### src/rtl/clk_rst_pkg.sv
// Shared types and default timing for the clock/reset manager.
// Imported by the manager top level and its channel dividers.
package clk_rst_pkg;

  typedef enum logic [2:0] {
    PLL_RST,
    WAIT_LOCK,
    STABLE,
    HOLD,
    RUN
  } state_t;

  localparam int DEF_NUM_CE         = 2;
  localparam int DEF_CNT_W          = 16;
  localparam int DEF_PLL_RST_CYCLES = 16;
  localparam int DEF_LOCK_TIMEOUT   = 1024;
  localparam int DEF_LOCK_STABLE    = 64;
  localparam int DEF_RST_HOLD       = 32;
  localparam int DEF_RETRY_W        = 4;

endpackage

### src/rtl/clk_rst_manager_if.sv
// PLL-side and core-side signal bundle of the clock/reset manager.
// The master modport is the manager; the slave side is PLL plus core.
interface clk_rst_manager_if #(
  parameter int NUM_CE  = 2,
  parameter int RETRY_W = 4
);

  logic               pll_lock;
  logic               clr_lost;
  logic               pll_resetb;
  logic               sys_rst_n;
  logic               ready;
  logic [NUM_CE-1:0]  ce;
  logic [RETRY_W-1:0] retry_cnt;
  logic               lock_lost;

  modport master (
    input  pll_lock,
    input  clr_lost,
    output pll_resetb,
    output sys_rst_n,
    output ready,
    output ce,
    output retry_cnt,
    output lock_lost
  );

  modport slave (
    output pll_lock,
    output clr_lost,
    input  pll_resetb,
    input  sys_rst_n,
    input  ready,
    input  ce,
    input  retry_cnt,
    input  lock_lost
  );

endinterface

### src/rtl/clk_rst_manager_ce_divider.sv
// One clock-enable channel: phase held at zero until run,
// then a single-cycle enable every div cycles.
module ce_divider #(
  parameter int CNT_W = 16
) (
  input  logic             clk,
  input  logic             rst_n,
  input  logic             run,
  input  logic [CNT_W-1:0] div,
  output logic             ce
);

  logic [CNT_W-1:0] cnt;

  always_ff @(posedge clk or negedge rst_n) begin
    if (!rst_n) begin
      cnt <= '0;
    end else if (!run || cnt == div - CNT_W'(1)) begin
      cnt <= '0;
    end else begin
      cnt <= cnt + CNT_W'(1);
    end
  end

  assign ce = run && (cnt == '0);

endmodule

### src/rtl/clk_rst_manager.sv
// PLL reset sequencing, lock qualification, core reset release
// and aligned clock-enable generation on the reference clock.
module clk_rst_manager
  import clk_rst_pkg::*;
#(
  parameter int NUM_CE         = DEF_NUM_CE,
  parameter int CNT_W          = DEF_CNT_W,
  parameter logic [NUM_CE*CNT_W-1:0] CE_DIV = {16'd4, 16'd2},
  parameter int PLL_RST_CYCLES = DEF_PLL_RST_CYCLES,
  parameter int LOCK_TIMEOUT   = DEF_LOCK_TIMEOUT,
  parameter int LOCK_STABLE    = DEF_LOCK_STABLE,
  parameter int RST_HOLD       = DEF_RST_HOLD,
  parameter int RETRY_W        = DEF_RETRY_W
) (
  input  logic               clk,
  input  logic               rst_n,
  clk_rst_manager_if.master  bus
);

  localparam logic [CNT_W-1:0] LIM_RST  = CNT_W'(PLL_RST_CYCLES - 1);
  localparam logic [CNT_W-1:0] LIM_TMO  = CNT_W'(LOCK_TIMEOUT - 1);
  localparam logic [CNT_W-1:0] LIM_STB  = CNT_W'(LOCK_STABLE - 1);
  localparam logic [CNT_W-1:0] LIM_HOLD = CNT_W'(RST_HOLD - 1);

  if (NUM_CE < 1 || NUM_CE > 8) begin : g_bad_num
    $error("NUM_CE must be 1..8");
  end
  if (PLL_RST_CYCLES < 1 || LOCK_TIMEOUT < 1 ||
      LOCK_STABLE < 1 || RST_HOLD < 1) begin : g_bad_cyc
    $error("cycle parameters must be nonzero");
  end

  state_t             state;
  logic [CNT_W-1:0]   cnt;
  logic               sync1;
  logic               lock_s;
  logic               pll_resetb;
  logic               sys_rst_n;
  logic               ready;
  logic [RETRY_W-1:0] retry_cnt;
  logic               lock_lost;
  logic [NUM_CE-1:0]  ce;
  logic               run;

  always_ff @(posedge clk or negedge rst_n) begin
    if (!rst_n) begin
      sync1  <= 1'b0;
      lock_s <= 1'b0;
    end else begin
      sync1  <= bus.pll_lock;
      lock_s <= sync1;
    end
  end

  // Outputs are written on the transition itself, so they follow the next state.
  always_ff @(posedge clk or negedge rst_n) begin
    if (!rst_n) begin
      state      <= PLL_RST;
      cnt        <= '0;
      pll_resetb <= 1'b0;
      sys_rst_n  <= 1'b0;
      ready      <= 1'b0;
      retry_cnt  <= '0;
      lock_lost  <= 1'b0;
    end else begin
      cnt <= cnt + CNT_W'(1);
      if (bus.clr_lost) lock_lost <= 1'b0;
      unique case (state)
        PLL_RST: begin
          if (cnt == LIM_RST) begin
            state      <= WAIT_LOCK;
            cnt        <= '0;
            pll_resetb <= 1'b1;
          end
        end
        WAIT_LOCK: begin
          if (lock_s) begin
            state <= STABLE;
            cnt   <= '0;
          end else if (cnt == LIM_TMO) begin
            state      <= PLL_RST;
            cnt        <= '0;
            pll_resetb <= 1'b0;
            if (retry_cnt != '1) retry_cnt <= retry_cnt + RETRY_W'(1);
          end
        end
        STABLE: begin
          if (!lock_s) begin
            state <= WAIT_LOCK;
            cnt   <= '0;
          end else if (cnt == LIM_STB) begin
            state <= HOLD;
            cnt   <= '0;
          end
        end
        HOLD: begin
          if (!lock_s) begin
            state <= WAIT_LOCK;
            cnt   <= '0;
          end else if (cnt == LIM_HOLD) begin
            state     <= RUN;
            cnt       <= '0;
            sys_rst_n <= 1'b1;
            ready     <= 1'b1;
          end
        end
        RUN: begin
          cnt <= '0;
          if (!lock_s) begin
            state     <= WAIT_LOCK;
            sys_rst_n <= 1'b0;
            ready     <= 1'b0;
            lock_lost <= 1'b1;
          end
        end
        default: begin
          state      <= PLL_RST;
          cnt        <= '0;
          pll_resetb <= 1'b0;
          sys_rst_n  <= 1'b0;
          ready      <= 1'b0;
        end
      endcase
    end
  end

  assign run = (state == RUN);

  for (genvar i = 0; i < NUM_CE; i++) begin : g_ce
    if (CE_DIV[i*CNT_W +: CNT_W] == '0) begin : g_bad_div
      $error("CE_DIV fields must be nonzero");
    end
    ce_divider #(
      .CNT_W (CNT_W)
    ) u_div (
      .clk   (clk),
      .rst_n (rst_n),
      .run   (run),
      .div   (CE_DIV[i*CNT_W +: CNT_W]),
      .ce    (ce[i])
    );
  end

  assign bus.pll_resetb = pll_resetb;
  assign bus.sys_rst_n  = sys_rst_n;
  assign bus.ready      = ready;
  assign bus.ce         = ce;
  assign bus.retry_cnt  = retry_cnt;
  assign bus.lock_lost  = lock_lost;

endmodule

### src/flat_wrapper.sv
// flat-port wrapper written by rule: the top's interface ports become plain ports
module clk_rst_manager_flat import clk_rst_pkg::*;
#(
  parameter int NUM_CE         = DEF_NUM_CE,
  parameter int CNT_W          = DEF_CNT_W,
  parameter logic [NUM_CE*CNT_W-1:0] CE_DIV = {16'd4, 16'd2},
  parameter int PLL_RST_CYCLES = DEF_PLL_RST_CYCLES,
  parameter int LOCK_TIMEOUT   = DEF_LOCK_TIMEOUT,
  parameter int LOCK_STABLE    = DEF_LOCK_STABLE,
  parameter int RST_HOLD       = DEF_RST_HOLD,
  parameter int RETRY_W        = DEF_RETRY_W
)
  (clk, rst_n, bus_pll_lock, bus_clr_lost, bus_pll_resetb, bus_sys_rst_n, bus_ready, bus_ce, bus_retry_cnt, bus_lock_lost);
  clk_rst_manager_if #(.NUM_CE(NUM_CE), .RETRY_W(RETRY_W)) bus_i ();
  input  logic clk;
  input  logic rst_n;
  input wire logic [$bits(bus_i.pll_lock)-1:0] bus_pll_lock;
  input wire logic [$bits(bus_i.clr_lost)-1:0] bus_clr_lost;
  output wire logic [$bits(bus_i.pll_resetb)-1:0] bus_pll_resetb;
  output wire logic [$bits(bus_i.sys_rst_n)-1:0] bus_sys_rst_n;
  output wire logic [$bits(bus_i.ready)-1:0] bus_ready;
  output wire logic [$bits(bus_i.ce)-1:0] bus_ce;
  output wire logic [$bits(bus_i.retry_cnt)-1:0] bus_retry_cnt;
  output wire logic [$bits(bus_i.lock_lost)-1:0] bus_lock_lost;
  assign bus_i.pll_lock = bus_pll_lock;
  assign bus_i.clr_lost = bus_clr_lost;
  assign bus_pll_resetb = bus_i.pll_resetb;
  assign bus_sys_rst_n = bus_i.sys_rst_n;
  assign bus_ready = bus_i.ready;
  assign bus_ce = bus_i.ce;
  assign bus_retry_cnt = bus_i.retry_cnt;
  assign bus_lock_lost = bus_i.lock_lost;
  clk_rst_manager #(.NUM_CE(NUM_CE), .CNT_W(CNT_W), .CE_DIV(CE_DIV), .PLL_RST_CYCLES(PLL_RST_CYCLES), .LOCK_TIMEOUT(LOCK_TIMEOUT), .LOCK_STABLE(LOCK_STABLE), .RST_HOLD(RST_HOLD), .RETRY_W(RETRY_W)) u_core (.clk(clk), .rst_n(rst_n), .bus(bus_i));
endmodule
### config.mk
export PLATFORM = ihp-sg13g2
export DESIGN_NAME = clk_rst_manager_flat
export DESIGN_NICKNAME = d
export VERILOG_FILES = /design/src/rtl/clk_rst_pkg.sv /design/src/rtl/clk_rst_manager_if.sv /design/src/rtl/clk_rst_manager_ce_divider.sv /design/src/rtl/clk_rst_manager.sv /design/src/flat_wrapper.sv
export SDC_FILE = /design/constraint.sdc
export NUM_CORES = 1
export LEC_CHECK = 0
export ABC_AREA = 0
export ABC_CLOCK_PERIOD_IN_PS = 1260
export BUFFER_PORTS_ARGS = -buffer_cell sg13g2_buf_2
export CAP_MARGIN = 20
export CORE_UTILIZATION = 42
export CTS_CLUSTER_SIZE = 6
export DETAILED_ROUTE_END_ITERATION = 10
export PLACE_DENSITY = 0.6
export SLEW_MARGIN = 10
export SYNTH_ARGS = -nofsm -noshare
export SYNTH_HDL_FRONTEND = slang
export SYNTH_SLANG_ARGS = --single-unit
### constraint.sdc
create_clock -name clk -period 1.26 [get_ports clk]
set_input_delay 0.063 -clock clk [delete_from_list [all_inputs] [get_ports clk]]
set_output_delay 0.063 -clock clk [all_outputs]
set_load 0.05 [all_outputs]
==> results of run 1 <==
-- logic make-up (layout without fill, tap and decap cells) --
family | after synthesis | after routing | share of synthesized area (%)
simple gates | 162 | 162 | 26.89
buf+inv | 23 | 114 | 2.850
flops | 60 | 60 | 54.31
xor+xnor | 41 | 41 | 11.00
mux | 2 | 2 | 0.6705
compound gates | 25 | 25 | 4.290
-- Yosys cell counts --
cell type,instances
dfrbpq_1,60
nor2_1,57
nand2_1,29
xor2_1,22
xnor2_1,19
nand3_1,17
nand4_1,15
inv_1,14
o21ai_1,14
nor3_1,12
a21oi_1,9
nor4_1,9
and4_1,7
buf_1,5
buf_2,3
nor4_2,3
or2_1,3
and2_1,2
mux2_1,2
nor2b_1,2
or3_1,2
a21o_1,1
a22oi_1,1
and4_2,1
buf_4,1
nand2_2,1
nand2b_1,1
or3_2,1
-- per-layer routing --
layer	global-route usage, %	share of wire (%)	up-vias
Metal3	9.167	43	43
Metal1	-	-	1299
Metal5	0	0.17	-
Metal2	14.32	54	1090
Metal4	0.04182	2.6	2
-- worst max-delay path by stage --
stage,from,endpoint,cells after the start
detailed placement,u_core.cnt[7],u_core.bus.sys_rst_n,5
floorplan,u_core.g_ce[0].u_div.cnt[0],u_core.g_ce[0].u_div.cnt[15],6
global route,u_core.g_ce[1].u_div.cnt[12],bus_ce[1],4
global placement,u_core.cnt[6],u_core.bus.sys_rst_n,5
CTS,u_core.g_ce[1].u_div.cnt[4],bus_ce[1],4
finish,u_core.g_ce[1].u_div.cnt[4],bus_ce[1],4
-- area by class of cell --
type	count	area, sq um	share of cell area, %
multi-input combinational	230	2440	37.19
inverter	14	76.20	1.161
clock inverter	4	21.77	0.3318
sequential	60	2961	45.12
clock buffer	17	391.9	5.972
timing repair buffer	79	671.3	10.23
-- per-stage QoR --
step           setup slack [ps]  power [W]
6_report                  2.101   0.004568
5_1_grt                  -78.05   0.004733
4_1_cts                  -34.43   0.004586
3_5_place_dp              32.46   0.003062
3_3_place_gp              67.97   0.003063
2_1_floorplan             103.3   0.002946
-- registers in the layout, indices dropped and copies added (netlist names) --
signal and cells:
u_core.g_ce.u_div.cnt 32, u_core.bus.pll_resetb 1, u_core.state 3, u_core.bus.sys_rst_n 1, u_core.bus.retry_cnt 4, u_core.sync1 1, u_core.lock_s 1, u_core.bus.lock_lost 1
u_core.cnt 16
-- power breakdown --
part / switching (W) / internal [W] / total [W]
combinational: 0.000199 / 0.000116 / 0.000315
sequential: 0.0000611 / 0.00269 / 0.00275
clock: 0.000541 / 0.000964 / 0.00151
total: 0.000800 / 0.00377 / 0.00457
-- critical path: stages (launching register included) --
cell      delay, ps
dfrbpq_2        190
nor4_2          130
nand4_1         200
nor4_2          200
buf_8           140
-- what timing repair did --
action / 4_1_cts / 5_1_grt
pin swaps: 1 / 11
setup endpoints to repair: 2 / 25
hold endpoints to repair: 4 / 0
setup buffers: 1 / 20
gates resized for setup: 4 / 31
hold buffers: 3 / 0
==> flow_summary.ini, run 1 <==
[logic_synthesis]
synth_top_cell_by_area = dfrbpq_1
ys_ff_latch = 60
synth_cells = 313
synth_cell_types = 28
avgSynthCellArea_sq_um = 17.29
synth_top_area_share_pct = 54.31
ys_seq_area_share_pct = 54.31
synth_nets = 317
synth_area_sq_um = 5412
yosys-top-cells-area = dfrbpq_1 (54%), nor2_1 (7.6%), xor2_1 (5.9%)
yosysWarnings = 1

[die]
core-area_sq_um = 12370
start_util_pct = 43.77
rows = 29
design.die.area_sq_um = 22060
fp.dieW_microns = 148.5
taps = 0
io_pins = 14
die_y_microns = 148.5

[sta]
setup-violations-final = 0
max_freq_ghz = 0.7950
worst_pin_slew_ps = 228.1
report.final.slew_viol_count = 0
finalHoldViolCount = 0
skew_ps = 4.651
hold_ws_ps = 198.1
slew_headroom_pct = 90.90
rsz0062_at_grt = yes
tns_ps = 0
period_share_pct = 99.83
drv_fanout = 1
fin_crit_ps = 1258

[drt]
drtIter0Drc = 147
wl_per_cell_microns = 21.53
wirelength_microns = 8698
wl_metal2_microns = 4696
drc = 0
route.metal3.wl_microns = 3764
drtPass1Iterations = 4
vias = 2434
via_per_inst = 6.025
ant_nets = 0
wl_metal4_microns = 222

[clock_network]
clk_path_buf_depth = 2
cts_tree = built
clock_latency_ps = 330
ctsHtreeMaxLevel = 4
cts_buffers = 17
cts-root-buf = buf_4
path_clk_slew_ps = 30
cts_sinks = 60

[layout]
final_common_cell = nor2_1
fillCellCount = 710
diodes = 0
layout.cells.non_filler = 404
nNetsFinal = 406
layout-drive-gt1-share_pct = 18.32
finalInstanceArea_sq_um = 6563
syn_to_final_growth_pct = 21.25
finish.utilization_pct = 53.07
final_cell_mix = nor2_1 (55), buf_1 (53), dfrbpq_1 (48)

[worst_setup_path]
cp.required_ps = 1200
r2r_setup_slack_ps = 80
endpoint_kind = primary output
cp-start-kind = flop
crit_fanout = 3
r2r_end = u_core.bus.retry_cnt[1]
r2r_cells = 5
cp_data_arrival_time_ps = 1190
reg2reg_from = u_core.cnt[2]
worstSetupPathType = reg -> out

[placed_design]
port_buffers = 13
placed_cells = 359
placed_area_sq_um = 5766
gp_congestion = 0.4512
dp_hpwl_microns = 6046

[global_routing]
grt_pass1_vias = 2524
grt_pass1_wl_microns = 14220
grtUsageTotal_pct = 5.738
grt_max_degree = 17
grt.overflow.total = 0
antenna_found_initial = 0

[min_path]
hold_path_end = u_core.sync1
hold_class = in -> reg
hold_depth = 2
hold_start = bus_pll_lock

[job]
maxCapViolations = 0

[pwr]
cellPowerDensity_nw_per_um2 = 696.0
leakage_nw = 394.7
vdd_drop_max_mv = 5.581

[run_status]
violations = max-fanout violations
status = finished with violations
Power figures use the tool's default switching activity.
==> run 2: changes to the inputs <==
--- a/config.mk
+++ b/config.mk
@@ -13,7 +13,9 @@
 export CTS_CLUSTER_SIZE = 6
 export DETAILED_ROUTE_END_ITERATION = 10
 export PLACE_DENSITY = 0.6
+export SETUP_SLACK_MARGIN = 0.5
 export SLEW_MARGIN = 10
 export SYNTH_ARGS = -nofsm -noshare
 export SYNTH_HDL_FRONTEND = slang
 export SYNTH_SLANG_ARGS = --single-unit
+export TNS_END_PERCENT = 50
==> flow_summary.ini, run 2 (synthesized netlist as in run 1, its figures left out) <==
[run_status]
status = finished with violations
violations = max-fanout violations

[placed_design]
gp_congestion = 0.4533
port_buffers = 13
placed_area_sq_um = 5795
dp_hpwl_microns = 5890
placed_cells = 346

[drt]
via_per_inst = 5.868
vias = 2529
ant_nets = 0
drtPass1Iterations = 4
wirelength_microns = 9190
drc = 0
drtIter0Drc = 131
wl_per_cell_microns = 21.32

[worst_setup_path]
crit_fanout = 6
reg2reg_from = u_core.g_ce[1].u_div.cnt[4]
crit_start = u_core.g_ce[1].u_div.cnt[4]
path_cells = nor4_2, nand4_1, nor4_2, buf_8
endpoint_kind = primary output
cp_data_arrival_time_ps = 1150
crit_slowest_cell = dfrbpq_2
worst_path_largest_cell_delay_ps = 210
cpMostUsedCell = nor4_2
r2r_cells = 8
cp.required_ps = 1200
worstSetupPathType = reg -> out
cp-start-kind = flop

[die]
die_y_microns = 148.5
taps = 0
core-area_sq_um = 12370
design.die.area_sq_um = 22060
io_pins = 14
fp.dieW_microns = 148.5
start_util_pct = 43.77
rows = 29

[global_routing]
antenna_found_initial = 0
grtUsageTotal_pct = 5.902
grt_max_degree = 17
grt_pass1_vias = 2576
grt.overflow.total = 0
grt_pass1_wl_microns = 14720

[pwr]
p_comb_share_pct = 7.4
sw_frac_of_total_pct = 17.80
leakage_nw = 370.6
p_clk_share_pct = 34.5
switchingPower_w = 0.0008452
seqPwrFrac_pct = 58.2
cell_internal_pwr_w = 0.003901
cellPowerDensity_nw_per_um2 = 660.5
vdd_drop_max_mv = 7.638

[clock_network]
cts_tree = built
clock_latency_ps = 330
cts_buffers = 17
ctsHtreeMaxLevel = 4
cts-root-buf = buf_4
path_clk_slew_ps = 30
cts_sinks = 60
clk_path_buf_depth = 2

[sta]
finalHoldViolCount = 0
drv_fanout = 1
report.final.slew_viol_count = 0
setup-violations-final = 0
worst_pin_slew_ps = 228.5
max_freq_ghz = 0.8216
fin_crit_ps = 1217
hold_ws_ps = 46.77
tns_ps = 0
slew_headroom_pct = 90.89
skew_ps = 8.812
period_share_pct = 96.59
rsz0062_at_grt = yes

[layout]
nNetsFinal = 422
layout.cells.non_filler = 431
finalInstanceArea_sq_um = 7187
fillCellCount = 662
largest_reg_flops = 32
syn_to_final_growth_pct = 32.79
layout-drive-gt1-share_pct = 34.80
largestRegisters = u_core.g_ce.u_div.cnt x32, u_core.cnt x16, u_core.bus.retry_cnt x4
final_cell_mix = buf_1 (72), dfrbpq_2 (40), nor2_2 (35)
diodes = 0
finish.utilization_pct = 58.12
final_common_cell = buf_1
max_flop_register = u_core.g_ce.u_div.cnt

[min_path]
hold_class = in -> async

[job]
maxCapViolations = 0
==> run 2: through the flow <==
| stage | power (W) | setup WS, ps |
|---|---|---|
| 6_report | 0.004747 | 42.94 |
| 5_1_grt | 0.004939 | -51.03 |
| 4_1_cts | 0.004743 | 9.618 |
| 3_5_place_dp | 0.003084 | 92.90 |
| 3_3_place_gp | 0.003082 | 108.1 |
| 2_1_floorplan | 0.002961 | 172.2 |
==> run 2: final timing paths <==
path | to | slack [ps]
max | bus_ce[1] | 40
max in group asynchronous | u_core.g_ce[0].u_div.cnt[6] | 850
min reg2reg | u_core.lock_s | 200
min | u_core.g_ce[0].u_div.cnt[1] | 50
min in group clk | u_core.sync1 | 200
max reg2reg | u_core.g_ce[1].u_div.cnt[12] | 50
==> run 2: what timing repair did <==
item / in CTS / in global routing
hold buffers: 3 / 0
gates resized for setup: 50 / 55
endpoints found under the hold margin: 5 / 0
setup buffers: 30 / 20
setup endpoints to repair: 65 / 68
pin swaps: 31 / 53
==> run 2: layer usage <==
| metal | wire length [microns] | GRT usage (%) |
|---|---|---|
| Metal5 | 9 | 0 |
| Metal3 | 3844 | 9.215 |
| Metal4 | 273 | 0 |
| Metal2 | 5062 | 15.06 |
==> run 2: power groups by stage <==
stage                     sequential, W  combinational [W]  clock, W
after detailed placement        0.00279           0.000296         0
after floorplan                 0.00277           0.000188         0
after global placement          0.00278           0.000299         0
after CTS                       0.00276           0.000308   0.00167
final                           0.00276           0.000349   0.00164
after global routing            0.00276           0.000392   0.00178
==> run 2: worst max-delay path, delay by kind of cell (launching register included) <==
| kind | cells | cell delay, ps |
|---|---|---|
| buf+inv | 1 | 140 |
| simple gates | 3 | 470 |
| flops | 1 | 210 |
==> run 2: cell type report <==
| cell class | count | area (sq um) | area share, % |
|---|---|---|---|
| Inverter | 14 | 76.20 | 1.060 |
| Timing Repair Buffer | 95 | 999.7 | 13.91 |
| Clock inverter | 4 | 21.77 | 0.3030 |
| Clock buffer | 28 | 471.7 | 6.564 |
| Sequential cell | 60 | 3012 | 41.91 |
| Multi-Input combinational cell | 230 | 2605 | 36.25 |
==> run 3: changes to the inputs <==
--- a/config.mk
+++ b/config.mk
@@ -12,6 +12,7 @@
 export CORE_UTILIZATION = 42
 export CTS_CLUSTER_SIZE = 6
 export DETAILED_ROUTE_END_ITERATION = 10
+export HOLD_SLACK_MARGIN = 0.1
 export PLACE_DENSITY = 0.6
 export SETUP_SLACK_MARGIN = 0.5
 export SLEW_MARGIN = 10
==> flow_summary.ini, run 3 (synthesized netlist as in run 1, its figures left out) <==
[run_status]
status = finished with violations
violations = max-fanout violations

[placed_design]
gp_congestion = 0.4533
port_buffers = 13
placed_area_sq_um = 5795
placed_cells = 346
post-place-ws_ps = 92.90
dp_hpwl_microns = 5890

[global_routing]
antenna_found_initial = 0
grt_pass1_wl_microns = 14780
grtUsageTotal_pct = 5.939
grt_max_degree = 17
grt_pass1_vias = 2580
grt.overflow.total = 0

[die]
start_util_pct = 43.77
core-area_sq_um = 12370
io_pins = 14
die_y_microns = 148.5
taps = 0
design.die.area_sq_um = 22060
fp.dieW_microns = 148.5
rows = 29

[layout]
nNetsFinal = 429
diodes = 0
final_cell_mix = buf_1 (75), dfrbpq_2 (40), nor2_2 (35)
layout.cells.non_filler = 438
largestRegisters = u_core.g_ce.u_div.cnt x32, u_core.cnt x16, u_core.bus.retry_cnt x4
syn_to_final_growth_pct = 33.69
layout-drive-gt1-share_pct = 34.93
max_flop_register = u_core.g_ce.u_div.cnt
final_common_cell = buf_1
fillCellCount = 661
largest_reg_flops = 32
finish.utilization_pct = 58.52
finalInstanceArea_sq_um = 7236

[sta]
rsz0062_at_grt = yes
fin_crit_ps = 1221
skew_ps = 8.717
report.final.slew_viol_count = 0
max_freq_ghz = 0.8189
worst_pin_slew_ps = 232.0
setup-violations-final = 0
final.setup.worst_slack_ps = 38.91
finalHoldViolCount = 0
period_share_pct = 96.91
slew_headroom_pct = 90.75
drv_fanout = 1

[min_path]
hold_class = in -> async

[job]
maxCapViolations = 0

[drt]
wl_metal2_microns = 5166
ant_nets = 0
via_per_inst = 5.893
wirelength_microns = 9308
wl_metal4_microns = 188
route.metal3.wl_microns = 3945
drtIter0Drc = 154
drtPass1Iterations = 4
wl_per_cell_microns = 21.25
drc = 0
vias = 2581

[pwr]
vdd_drop_max_mv = 7.615
cellPowerDensity_nw_per_um2 = 657.1
total_power_w = 0.004755
leakage_nw = 367.5

[worst_setup_path]
cp_data_arrival_time_ps = 1160
reg2reg_from = u_core.g_ce[1].u_div.cnt[9]
cp-start-kind = flop
r2r_end = u_core.g_ce[1].u_div.cnt[12]
worstSetupPathType = reg -> out
cp_top_family = simple AND/OR/NAND/NOR gates
r2r_setup_slack_ps = 50
worst_path_largest_cell_delay_ps = 190
crit_buf_inv = 1
crit_cells = 4
path_cells = nor4_2, nand4_1, nor4_2, buf_8
worstSetupEndpoint = bus_ce[1]
cp.required_ps = 1200
crit_slowest_cell = dfrbpq_2
crit_fanout = 2
r2r_cells = 8
cpMostUsedCell = nor4_2
crit_start = u_core.g_ce[1].u_div.cnt[9]
endpoint_kind = primary output

[clock_network]
cts_buffers = 17
path_clk_slew_ps = 30
clk_path_buf_depth = 2
cts-root-buf = buf_4
cts_tree = built
cts_sinks = 60
clock_latency_ps = 330
ctsHtreeMaxLevel = 4
-- run 3: changes by cell type in the layout (fill, tap and decap cells not counted), sizes merged --
cell | previous run | this run
buf | 120 | 126
dlygate4sd2 | 0 | 1
-- run 3: report_power, final --
group,total (W),internal (W),switching (W)
sequential,0.00276,0.00270,0.0000595
clock,0.00164,0.00106,0.000574
combinational,0.000356,0.000143,0.000213
-- run 3: timing repair --
| item | 4_1_cts | 5_1_grt |
|---|---|---|
| hold buffers | 4 | 0 |
| hold endpoints to repair | 9 | 0 |
| pin swaps | 31 | 36 |
| gates resized for setup | 50 | 58 |
| setup buffers | 30 | 26 |
| setup endpoints to repair | 65 | 90 |
-- run 3: area by class of cell --
type                    count  area [sq um]  share of cell area (%)
multi-input cells         230          2605                   36.01
flip-flops and latches     60          3012                   41.62
repair buffers            102          1049                   14.49
inverters                  14         76.20                   1.053
clock buffers              28         471.7                   6.520
clock inverters             4         21.77                  0.3009
-- run 3: worst min-delay path by stage --
stage                                        to  slack, ps
floorplan                          u_core.sync1        100
CTS                 u_core.g_ce[1].u_div.cnt[3]        160
global placement                   u_core.sync1        150
finish              u_core.g_ce[1].u_div.cnt[5]        170
global route                       u_core.sync1        160
detailed placement                 u_core.sync1        150
-- run 3: through the flow --
stage / setup TNS (ps) / hold WS (ps)
global route: -291.9 / 162.3
CTS: 0 / 161.2
global placement: 0 / 154.4
floorplan: 0 / 95.23
finish: 0 / 166.7
detailed placement: 0 / 154.0
-- run 3: worst reg2reg max path: stages (launching register included) --
cell and delay [ps]:
dfrbpq_2 190, nor4_2 140, nand4_1 190, buf_1 110, buf_1 60, buf_1 70, o21ai_1 130, buf_4 170
nor2_2 40
-- run 3: per-layer routing --
layer   part of all wire [%]  track usage (%)
Metal5                 0.086                0
Metal2                    56            15.06
Metal4                   2.0                0
Metal3                    42            9.344
